### src/rtl/boule_rouge_ctrl_if.sv
// Red-ball layer link: spawn request/pattern/position out, move/end status back.
interface boule_rouge_ctrl_if;
  logic        e_enable_br;
  logic [5:0]  e_move_br;
  logic [20:0] e_XY0_br;
  logic        done_move_br;
  logic        br_end;

  // Controller side drives the spawn request and consumes layer status.
  modport master (
    output e_enable_br,
    output e_move_br,
    output e_XY0_br,
    input  done_move_br,
    input  br_end
  );

  // Ball layer side.
  modport slave (
    input  e_enable_br,
    input  e_move_br,
    input  e_XY0_br,
    output done_move_br,
    output br_end
  );
endinterface

### src/rtl/boule_rouge_ctrl.sv
// Red ball spawn and tracking controller: schedules spawns, picks start cube and
// move pattern from an LFSR, follows the ball cube by cube on the pyramid.
module boule_rouge_ctrl #(
  parameter logic [31:0] SPAWN_DELAY = 32'd50_000_000,
  parameter logic [15:0] LFSR_SEED   = 16'hACE1
) (
  input  logic                  clk,
  input  logic                  reset,
  input  logic                  e_start_qb,
  input  logic                  e_pause_qb,
  input  logic                  e_resume_qb,
  input  logic                  freeze_power,
  input  logic [20:0]           e_XY_c2,
  input  logic [20:0]           e_XY_c3,
  boule_rouge_ctrl_if.master    br,
  output logic [4:0]            br_cube,
  output logic [2:0]            br_row,
  output logic                  br_active,
  output logic [7:0]            spawn_cnt
);

  localparam int unsigned CNT_W  = 32;
  localparam int unsigned LFSR_W = 16;
  localparam int unsigned MOVE_W = 6;
  localparam int unsigned XY_W   = 21;
  localparam int unsigned CUBE_W = 5;
  localparam int unsigned ROW_W  = 3;
  localparam int unsigned IDX_W  = 3;
  localparam int unsigned SCNT_W = 8;

  // An all-zero seed would lock the LFSR, so fall back to the default seed.
  localparam logic [LFSR_W-1:0] SEED     = (LFSR_SEED == 16'd0) ? 16'hACE1 : LFSR_SEED;
  localparam logic [CNT_W-1:0]  DLY_LAST = SPAWN_DELAY - 32'd1;
  localparam logic [IDX_W-1:0]  IDX_LAST = IDX_W'(MOVE_W - 1);
  localparam logic [ROW_W-1:0]  ROW_LAST = 3'd7;

  typedef enum logic [2:0] {
    S_IDLE,
    S_WAIT,
    S_SPAWN,
    S_TRACK,
    S_DRAIN,
    S_PAUSE
  } state_t;

  state_t state, state_nxt;
  state_t saved, saved_nxt;

  logic [LFSR_W-1:0] lfsr, lfsr_nxt;
  logic [CNT_W-1:0]  dly_cnt, dly_cnt_nxt;
  logic              enable_q, enable_nxt;
  logic [MOVE_W-1:0] move_q, move_nxt;
  logic [XY_W-1:0]   xy0_q, xy0_nxt;
  logic [CUBE_W-1:0] cube_q, cube_nxt;
  logic [ROW_W-1:0]  row_q, row_nxt;
  logic              active_q, active_nxt;
  logic [SCNT_W-1:0] scnt_q, scnt_nxt;
  logic [CUBE_W-1:0] start_cube, start_cube_nxt;
  logic [IDX_W-1:0]  move_idx, move_idx_nxt;

  logic done_q1, done_q2, end_q1, end_q2;
  logic done_rise, end_rise;
  logic lfsr_fb;
  logic move_bit;
  logic [CUBE_W-1:0] cube_step;

  assign br.e_enable_br = enable_q;
  assign br.e_move_br   = move_q;
  assign br.e_XY0_br    = xy0_q;
  assign br_cube        = cube_q;
  assign br_row         = row_q;
  assign br_active      = active_q;
  assign spawn_cnt      = scnt_q;

  assign done_rise = done_q1 & ~done_q2;
  assign end_rise  = end_q1 & ~end_q2;
  assign lfsr_fb   = lfsr[15] ^ lfsr[13] ^ lfsr[12] ^ lfsr[10];
  assign move_bit  = move_q[move_idx];
  assign cube_step = cube_q + CUBE_W'(row_q) + CUBE_W'(move_bit);

  // Layer status sampling; the delayed copy turns levels into rise events.
  always_ff @(posedge clk or posedge reset) begin
    if (reset) begin
      done_q1 <= 1'b0;
      done_q2 <= 1'b0;
      end_q1  <= 1'b0;
      end_q2  <= 1'b0;
    end else begin
      done_q1 <= br.done_move_br;
      done_q2 <= done_q1;
      end_q1  <= br.br_end;
      end_q2  <= end_q1;
    end
  end

  // State register.
  always_ff @(posedge clk or posedge reset) begin
    if (reset) begin
      state <= S_IDLE;
      saved <= S_IDLE;
    end else begin
      state <= state_nxt;
      saved <= saved_nxt;
    end
  end

  // Next state and next register values; priority start > pause > end > done.
  always_comb begin
    state_nxt      = state;
    saved_nxt      = saved;
    lfsr_nxt       = (state == S_PAUSE) ? lfsr : {lfsr[LFSR_W-2:0], lfsr_fb};
    dly_cnt_nxt    = dly_cnt;
    enable_nxt     = enable_q;
    move_nxt       = move_q;
    xy0_nxt        = xy0_q;
    cube_nxt       = cube_q;
    row_nxt        = row_q;
    active_nxt     = active_q;
    scnt_nxt       = scnt_q;
    start_cube_nxt = start_cube;
    move_idx_nxt   = move_idx;

    if (e_start_qb) begin
      state_nxt    = S_WAIT;
      dly_cnt_nxt  = '0;
      scnt_nxt     = '0;
      cube_nxt     = '0;
      row_nxt      = '0;
      active_nxt   = 1'b0;
      enable_nxt   = 1'b0;
      move_idx_nxt = '0;
    end else if (e_pause_qb && (state != S_IDLE) && (state != S_PAUSE)) begin
      saved_nxt = state;
      state_nxt = S_PAUSE;
    end else begin
      case (state)
        S_IDLE: begin
        end

        S_WAIT: begin
          if (!freeze_power) begin
            if (dly_cnt == DLY_LAST) begin
              dly_cnt_nxt    = '0;
              move_nxt       = lfsr[MOVE_W-1:0];
              xy0_nxt        = lfsr[6] ? e_XY_c3 : e_XY_c2;
              start_cube_nxt = lfsr[6] ? 5'd3 : 5'd2;
              enable_nxt     = 1'b1;
              active_nxt     = 1'b1;
              scnt_nxt       = scnt_q + 8'd1;
              state_nxt      = S_SPAWN;
            end else begin
              dly_cnt_nxt = dly_cnt + 32'd1;
            end
          end
        end

        S_SPAWN, S_TRACK, S_DRAIN: begin
          if (end_rise) begin
            // Any end (normal, KO, screen clear) restarts the spawn delay.
            active_nxt   = 1'b0;
            cube_nxt     = '0;
            row_nxt      = '0;
            enable_nxt   = 1'b0;
            dly_cnt_nxt  = '0;
            move_idx_nxt = '0;
            state_nxt    = S_WAIT;
          end else if (done_rise) begin
            if (state == S_SPAWN) begin
              enable_nxt   = 1'b0;
              cube_nxt     = start_cube;
              row_nxt      = 3'd2;
              move_idx_nxt = '0;
              state_nxt    = S_TRACK;
            end else if (state == S_TRACK) begin
              if (row_q == ROW_LAST) begin
                cube_nxt = '0;
                row_nxt  = '0;
              end else begin
                cube_nxt = cube_step;
                row_nxt  = row_q + 3'd1;
              end
              move_idx_nxt = move_idx + 3'd1;
              if (move_idx == IDX_LAST) begin
                state_nxt = S_DRAIN;
              end
            end
          end
        end

        S_PAUSE: begin
          if (e_resume_qb) begin
            state_nxt = saved;
          end
        end

        default: begin
          state_nxt = S_IDLE;
        end
      endcase
    end
  end

  // Datapath and output registers.
  always_ff @(posedge clk or posedge reset) begin
    if (reset) begin
      lfsr       <= SEED;
      dly_cnt    <= '0;
      enable_q   <= 1'b0;
      move_q     <= '0;
      xy0_q      <= '0;
      cube_q     <= '0;
      row_q      <= '0;
      active_q   <= 1'b0;
      scnt_q     <= '0;
      start_cube <= '0;
      move_idx   <= '0;
    end else begin
      lfsr       <= lfsr_nxt;
      dly_cnt    <= dly_cnt_nxt;
      enable_q   <= enable_nxt;
      move_q     <= move_nxt;
      xy0_q      <= xy0_nxt;
      cube_q     <= cube_nxt;
      row_q      <= row_nxt;
      active_q   <= active_nxt;
      scnt_q     <= scnt_nxt;
      start_cube <= start_cube_nxt;
      move_idx   <= move_idx_nxt;
    end
  end

endmodule
### src/flat_wrapper.sv
// flat-port wrapper written by rule: the top's interface ports become plain ports
module boule_rouge_ctrl_flat 
#(
  parameter logic [31:0] SPAWN_DELAY = 32'd50_000_000,
  parameter logic [15:0] LFSR_SEED   = 16'hACE1
)
  (clk, reset, e_start_qb, e_pause_qb, e_resume_qb, freeze_power, e_XY_c2, e_XY_c3, br_cube, br_row, br_active, spawn_cnt, br_e_enable_br, br_e_move_br, br_e_XY0_br, br_done_move_br, br_br_end);
  boule_rouge_ctrl_if br_i ();
  input  logic clk;
  input  logic reset;
  input  logic e_start_qb;
  input  logic e_pause_qb;
  input  logic e_resume_qb;
  input  logic freeze_power;
  input  logic [20:0] e_XY_c2;
  input  logic [20:0] e_XY_c3;
  output logic [4:0] br_cube;
  output logic [2:0] br_row;
  output logic br_active;
  output logic [7:0] spawn_cnt;
  output wire logic [$bits(br_i.e_enable_br)-1:0] br_e_enable_br;
  output wire logic [$bits(br_i.e_move_br)-1:0] br_e_move_br;
  output wire logic [$bits(br_i.e_XY0_br)-1:0] br_e_XY0_br;
  input wire logic [$bits(br_i.done_move_br)-1:0] br_done_move_br;
  input wire logic [$bits(br_i.br_end)-1:0] br_br_end;
  assign br_e_enable_br = br_i.e_enable_br;
  assign br_e_move_br = br_i.e_move_br;
  assign br_e_XY0_br = br_i.e_XY0_br;
  assign br_i.done_move_br = br_done_move_br;
  assign br_i.br_end = br_br_end;
  boule_rouge_ctrl #(.SPAWN_DELAY(SPAWN_DELAY), .LFSR_SEED(LFSR_SEED)) u_core (.clk(clk), .reset(reset), .e_start_qb(e_start_qb), .e_pause_qb(e_pause_qb), .e_resume_qb(e_resume_qb), .freeze_power(freeze_power), .e_XY_c2(e_XY_c2), .e_XY_c3(e_XY_c3), .br(br_i), .br_cube(br_cube), .br_row(br_row), .br_active(br_active), .spawn_cnt(spawn_cnt));
endmodule
### config.mk
export PLATFORM = ihp-sg13g2
export DESIGN_NAME = boule_rouge_ctrl_flat
export DESIGN_NICKNAME = d
export VERILOG_FILES = /design/src/rtl/boule_rouge_ctrl_if.sv /design/src/rtl/boule_rouge_ctrl.sv /design/src/flat_wrapper.sv
export SDC_FILE = /design/constraint.sdc
export NUM_CORES = 1
export LEC_CHECK = 0
export BUFFER_PORTS_ARGS = -buffer_cell sg13g2_buf_2
export CAP_MARGIN = 20
export CORE_UTILIZATION = 62
export DETAILED_ROUTE_END_ITERATION = 10
export GPL_ROUTABILITY_DRIVEN = 0
export PLACE_DENSITY_LB_ADDON = 0.08
export SLEW_MARGIN = 10
export SYNTH_ARGS = -nofsm -noshare
export SYNTH_HDL_FRONTEND = slang
export SYNTH_SLANG_ARGS = --single-unit
### constraint.sdc
create_clock -name clk -period 3.3 [get_ports clk]
set_input_delay 0 -clock clk [delete_from_list [all_inputs] [get_ports clk]]
set_output_delay 0 -clock clk [all_outputs]
set_load 0.02 [all_outputs]
After elaboration in Yosys (flattened, before gate mapping)
Cells that the tools add are included.

Input bits: 50. Output and inout bits: 45. Logic and storage cells: 137. Flip-flop bits (word level): 111.

$lt $le $gt $ge: 1. Equality and inequality tests: 23. Add/sub/neg operators: 6. Mux-type cells: 61. Reductions and logical operators: 19. Bitwise gates (word level): 10.

Operator list (count): 32-bit two-way mux (5); 3-bit two-way mux (25); 32-bit case mux with 2 select lines (1); 5-bit two-way mux (8); 8-bit two-way mux (5); 32-bit by 1-bit adder with 32-bit output, second input constant (1); 32-bit by 26-bit == test with 1-bit output, second input constant (1); 21-bit two-way mux (1); 3-bit == test, second input constant (4); 1-bit two-way mux (12); 4-bit by 2-bit inequality test with 1-bit output, second input constant (3); 6-bit by 2-bit inequality test with 1-bit output, second input constant (2); 3-bit case mux with 4 select lines (1); 4-bit AND reduction (3); 5-bit AND reduction (2); 3-bit by 2-bit inequality test with 1-bit output, second input constant (3); 3-bit nonzero test (3); 8-bit by 1-bit adder with 8-bit output, second input constant (1); 7-bit AND reduction (1); 3-bit by 1-bit adder with 3-bit output, second input constant (2); 3-bit by 2-bit == test with 1-bit output, second input constant (2); 3-bit inequality test, second input constant (2); 6-bit AND reduction (1); 2-bit nonzero test (3); 18 further kinds (28).

Depth between registers and ports, before layout
Depth after elaboration: 11. Mapped depth: 10. Depth with buffers taken out: 6.

Least setup slack after synthesis
OpenSTA, ideal clock, no wires.

Path kind: register -> register. Start: register u_core.dly_cnt[0]. End: register u_core.dly_cnt[24]. Required time: 3.181 ns. Setup time: 0.119 ns. Data arrival time: 1.293 ns. Path slack: 1.888 ns. Path buffers: 4. Period minus slack after synthesis: 1.412 ns. Stages on the path, launching flop included: 11. Cells stage by stage: dfrbpq_1 > buf_8 > and4_1 > buf_4 > nand4_1 > buf_2 > nor3_1 > buf_2 > nand3_1 > a21o_1 > a21o_1.

Cells in the longest elaborated chain, start to end: 6. Elaborated cells between the ends (all ways): 7. Classes of those cells: add/sub: 1; eq/ne: 1; mux: 5.

Ends and longest elaborated chain: start: declaration (RTL line boule_rouge_ctrl.sv:50) `logic [CNT_W-1:0] dly_cnt, dly_cnt_nxt;`; start signal: assignment (RTL line boule_rouge_ctrl.sv:219) `dly_cnt <= dly_cnt_nxt;`; 32-bit by 1-bit adder with 32-bit output or 32-bit by 26-bit == test with 1-bit output (tied branches) (RTL line boule_rouge_ctrl.sv:152, boule_rouge_ctrl.sv:142); 32-bit two-way mux (*) (RTL line boule_rouge_ctrl.sv:142) `if (dly_cnt == DLY_LAST) begin`; 32-bit two-way mux (*) (RTL line boule_rouge_ctrl.sv:141) `if (!freeze_power) begin`; 32-bit case mux with 2 select lines (*) (RTL line boule_rouge_ctrl.sv:136) `case (state)`; 32-bit two-way mux (*) (RTL line boule_rouge_ctrl.sv:132) `end else if (e_pause_qb && (state != S_IDLE) && (state != S_PAUSE)) begin`; 32-bit two-way mux (*) (RTL line boule_rouge_ctrl.sv:123) `if (e_start_qb) begin`.

Every way passes the cells marked *; elsewhere a longest branch is shown, timed or not. The select of a mux whose other input is x is not followed. A chain may end at the register's enable or synchronous reset.

Final worst setup path
Start: register u_core.dly_cnt[9]. End: register u_core.xy0_q[14], in the netlist u_core.br.e_XY0_br[14].

Cells in the longest elaborated chain, start to end: 2.

Ends and longest elaborated chain: 32-bit by 26-bit == test with 1-bit output (RTL line boule_rouge_ctrl.sv:142); 5-bit AND reduction (no line); end signal: assignment (RTL line boule_rouge_ctrl.sv:222) `xy0_q <= xy0_nxt;`; end: declaration (RTL line boule_rouge_ctrl.sv:53) `logic [XY_W-1:0] xy0_q, xy0_nxt;`.

Every way passes these cells.

==> metrics <==
Clock Skews=0.00786 ns; fmax=513 MHz; number of levels in the clock H-tree=4; Synth-to-Final Area Change=19.0%; setup repair after global routing missed its margin=false; number of diodes added for antenna fixing=0; highest-delay cell along the critical path=sg13g2_nand4_1; fin nets=861; total length of routed wires=20.3 mm; pin count of the biggest net entering global routing=17; Slew HR=0.820; sort of element at the start of the critical path=flop; mean number of vias per cell=6.43; number of core rows=34; well tap count=0; count of port buffers added during placement=94; Post-Synthesis Cells=642; slew at the pin with the worst max-slew slack=0.452 ns; count of non-filler cells in the finished layout=813; cell leakage power=352 nW; worst ir drop on vdd=0.00399 V; count of antenna-violating nets left after detailed routing=0; cell area after synthesis=10500 um2; final hold viol count=0; required arrival time at the worst endpoint=3.51 ns; IO Pins=95; warning count from the yosys run=1; Wirelength per Cell=25.0 um; effective utilization at floorplan=0.629; residual overflow from global routing=0; result of the run=finished with violations; final routed DRC violation total=0; pins over their fanout limit=1; synthesized netlist net count=692; arrival time of the worst setup path=2.16 ns; top cells by area in the synthesized netlist=sg13g2_dfrbpq_1 (50%), sg13g2_o21ai_1 (7.1%), sg13g2_a21oi_1 (4.5%), sg13g2_nand2_1 (4.4%), sg13g2_mux2_1 (3.5%); Max FO, Critical Path=8; number of endpoints failing setup at the final stage=0; vias in the first global route=5250; kind of capture point of the worst setup path=flop; cell count after placement=745; cell at the root of the clock tree=sg13g2_buf_4; max-capacitance violation count=0; mean instance size in the synthesized netlist=16.3 um2; Unique masters post-synth=32; detailed placer's ending HPWL=14.3 mm; cts bufs inserted=17; kind of critical path=flop to flop; cell taking the most area after synthesis=sg13g2_dfrbpq_1; Total Die Area=27200 um2; Setup TNS=0 ns; period utilization=0.590; shortest period the worst path allows=1.95 ns; core footprint=16700 um2; Hold Crit Class=primary input to flop; wire length of the first global-routing pass=33.5 mm; failing checks=fanout limit; count of TritonRoute iterations in the first routing pass=6; number of slew-limit violations in the final report=0; filler cell count in the final layout=699; clock latency at the later pin of the worst-skew pair=0.34 ns; DIE WIDTH=165 um; pwr/cell area=290 nW/um2; CTS sink count=108; proportion of synthesized chip area in sequential cells=0.505; Die Ht=165 um; initial antenna violation count=0; cell seen most often among critical-path stages=sg13g2_buf_1; post-cts resize count=0; clock slew at reported path FFs=0.04 ns; CTS tree=built; worst stage delay on the critical path=0.30 ns; largest buffer count on any clock path=2; DRT iter0 DRCs=402; register bit count reported by yosys=108; fraction of synthesized cell area taken by the top area cell type=0.505; sequence of cells on the critical path=nor4_2 -> nand4_1 -> nor3_1 -> nand2_1 -> buf_1 -> buf_1 -> buf_1 -> buf_1 -> nand2_1 -> o21ai_1; ratio of cells with drive above 1 in the final layout=0.146; total routing usage reported by global routing=0.106; total via count in the routed design=5229
==> state kept, by name, summed over array words and instances (netlist names), 2 cells and up <==
name	count
u_core.spawn_cnt	8
u_core.state	3
u_core.move_idx	3
u_core.lfsr	16
u_core.br.e_XY0_br	21
u_core.br_row	3
u_core.saved	3
u_core.br.e_move_br	6
u_core.br_cube	5
u_core.dly_cnt	32
u_core.start_cube	2
==> cell type report <==
cell class	instances	area [um2]	area share
Multi-Input combinational cell	462	4600	0.369
Inverter	25	136	0.0109
Clock buffer	17	392	0.0314
Timing Repair Buffer	197	2030	0.163
Sequential cell	108	5290	0.424
Clock inverter	4	21.8	0.00175
==> where the power goes <==
group	switching [mW]	total [mW]	internal, mW
Sequential	0.107	2.12	2.01
Clock	0.303	0.673	0.370
Combinational	0.412	0.818	0.407
Total	0.821	3.61	2.79
==> cell families after synthesis <==
family	Yosys count	synth area share
buffers and inverters	72	0.0559
muxes	20	0.0346
AOI/OAI and AO/OA	171	0.160
xor gates and xnor gates	13	0.0180
and+or+nand+nor	258	0.226
DFF	108	0.505
==> cells in the mapped netlist <==
library cell       n
sg13g2_dfrbpq_1  108
sg13g2_o21ai_1    82
sg13g2_nand2_1    64
sg13g2_a21oi_1    52
sg13g2_nor2_1     36
sg13g2_nor2b_1    29
sg13g2_inv_1      25
sg13g2_buf_1      24
sg13g2_nand3_1    23
sg13g2_a21o_1     21
sg13g2_nand4_1    21
sg13g2_mux2_1     20
sg13g2_and2_1     19
sg13g2_nor3_1     15
sg13g2_buf_2      14
sg13g2_nand2b_1   14
sg13g2_a22oi_1    10
sg13g2_and3_1      8
sg13g2_xor2_1      8
sg13g2_buf_4       7
sg13g2_and4_1      6
sg13g2_nand3b_1    6
sg13g2_a221oi_1    5
sg13g2_nor4_2      5
sg13g2_xnor2_1     5
sg13g2_nor4_1      3
sg13g2_or2_1       3
sg13g2_or4_1       3
sg13g2_buf_8       2
sg13g2_nor2_2      2
sg13g2_a21o_2      1
sg13g2_or3_1       1
==> final timing paths <==
check | startpoint | end | slack (ns) | cells past startpoint
setup / recovery | u_core.dly_cnt[9]$_DFFE_PP0P_ | u_core.br.e_XY0_br[14]$_DFFE_PP0P_ | 1.35 | 10
hold / removal | e_resume_qb | u_core.state[0]$_DFFE_PP0P_ | 0.01 | 5
setup reg to reg | u_core.dly_cnt[9]$_DFFE_PP0P_ | u_core.br.e_XY0_br[14]$_DFFE_PP0P_ | 1.35 | 10
hold reg to reg | u_core.done_q1$_DFF_PP0_ | u_core.done_q2$_DFF_PP0_ | 0.20 | 0
max in group asynchronous | reset | u_core.end_q1$_DFF_PP0_ | 2.07 | 7
min in group asynchronous | reset | u_core.lfsr[14]$_DFFE_PP0N_ | 0.31 | 3
==> layer usage <==
metal	global-route usage	wire, um	vias up
Metal5	0	11	-
Metal4	0.00491	820	4
Metal3	0.157	8820	174
Metal2	0.276	10700	2386
Metal1	-	-	2665
==> cells in the final DEF (no fill, tap or decap), drive strengths merged, types with 15 or more instances in the layout <==
master / n
a21o: 22
a21oi: 52
and2: 19
buf: 167
dfrbpq: 108
dlygate4sd3: 47
inv: 29
mux2: 20
nand2: 64
nand3: 23
nand4: 21
nor2: 38
nor2b: 29
nor3: 15
o21ai: 82
==> stage by stage <==
stage	util	total power, mW	setup WS, ns	hold WS, ns	cell area [um2]
floorplan	-	2.64	1.24	0.0322	10500
global placement	0.678	2.77	1.51	0.0908	11300
detailed placement	0.678	2.80	1.43	0.0913	11300
CTS	0.749	3.61	1.42	0.000614	12500
global route	0.749	3.78	1.18	0.0518	12500
finish	0.749	3.61	1.35	0.0107	12500
==> critical path, delay by kind of cell (launching register included) <==
family	cells	cell delay [ns]
compound gates	1	0.06
buf+inv	4	0.66
flops	1	0.24
simple gates	5	0.86
==> repair_timing <==
action | CTS | global route
setup buffers | 0 | 0
hold buffers | 47 | 0
hold endpoints to repair | 32 | 0
(Power assumes the default switching activity.)
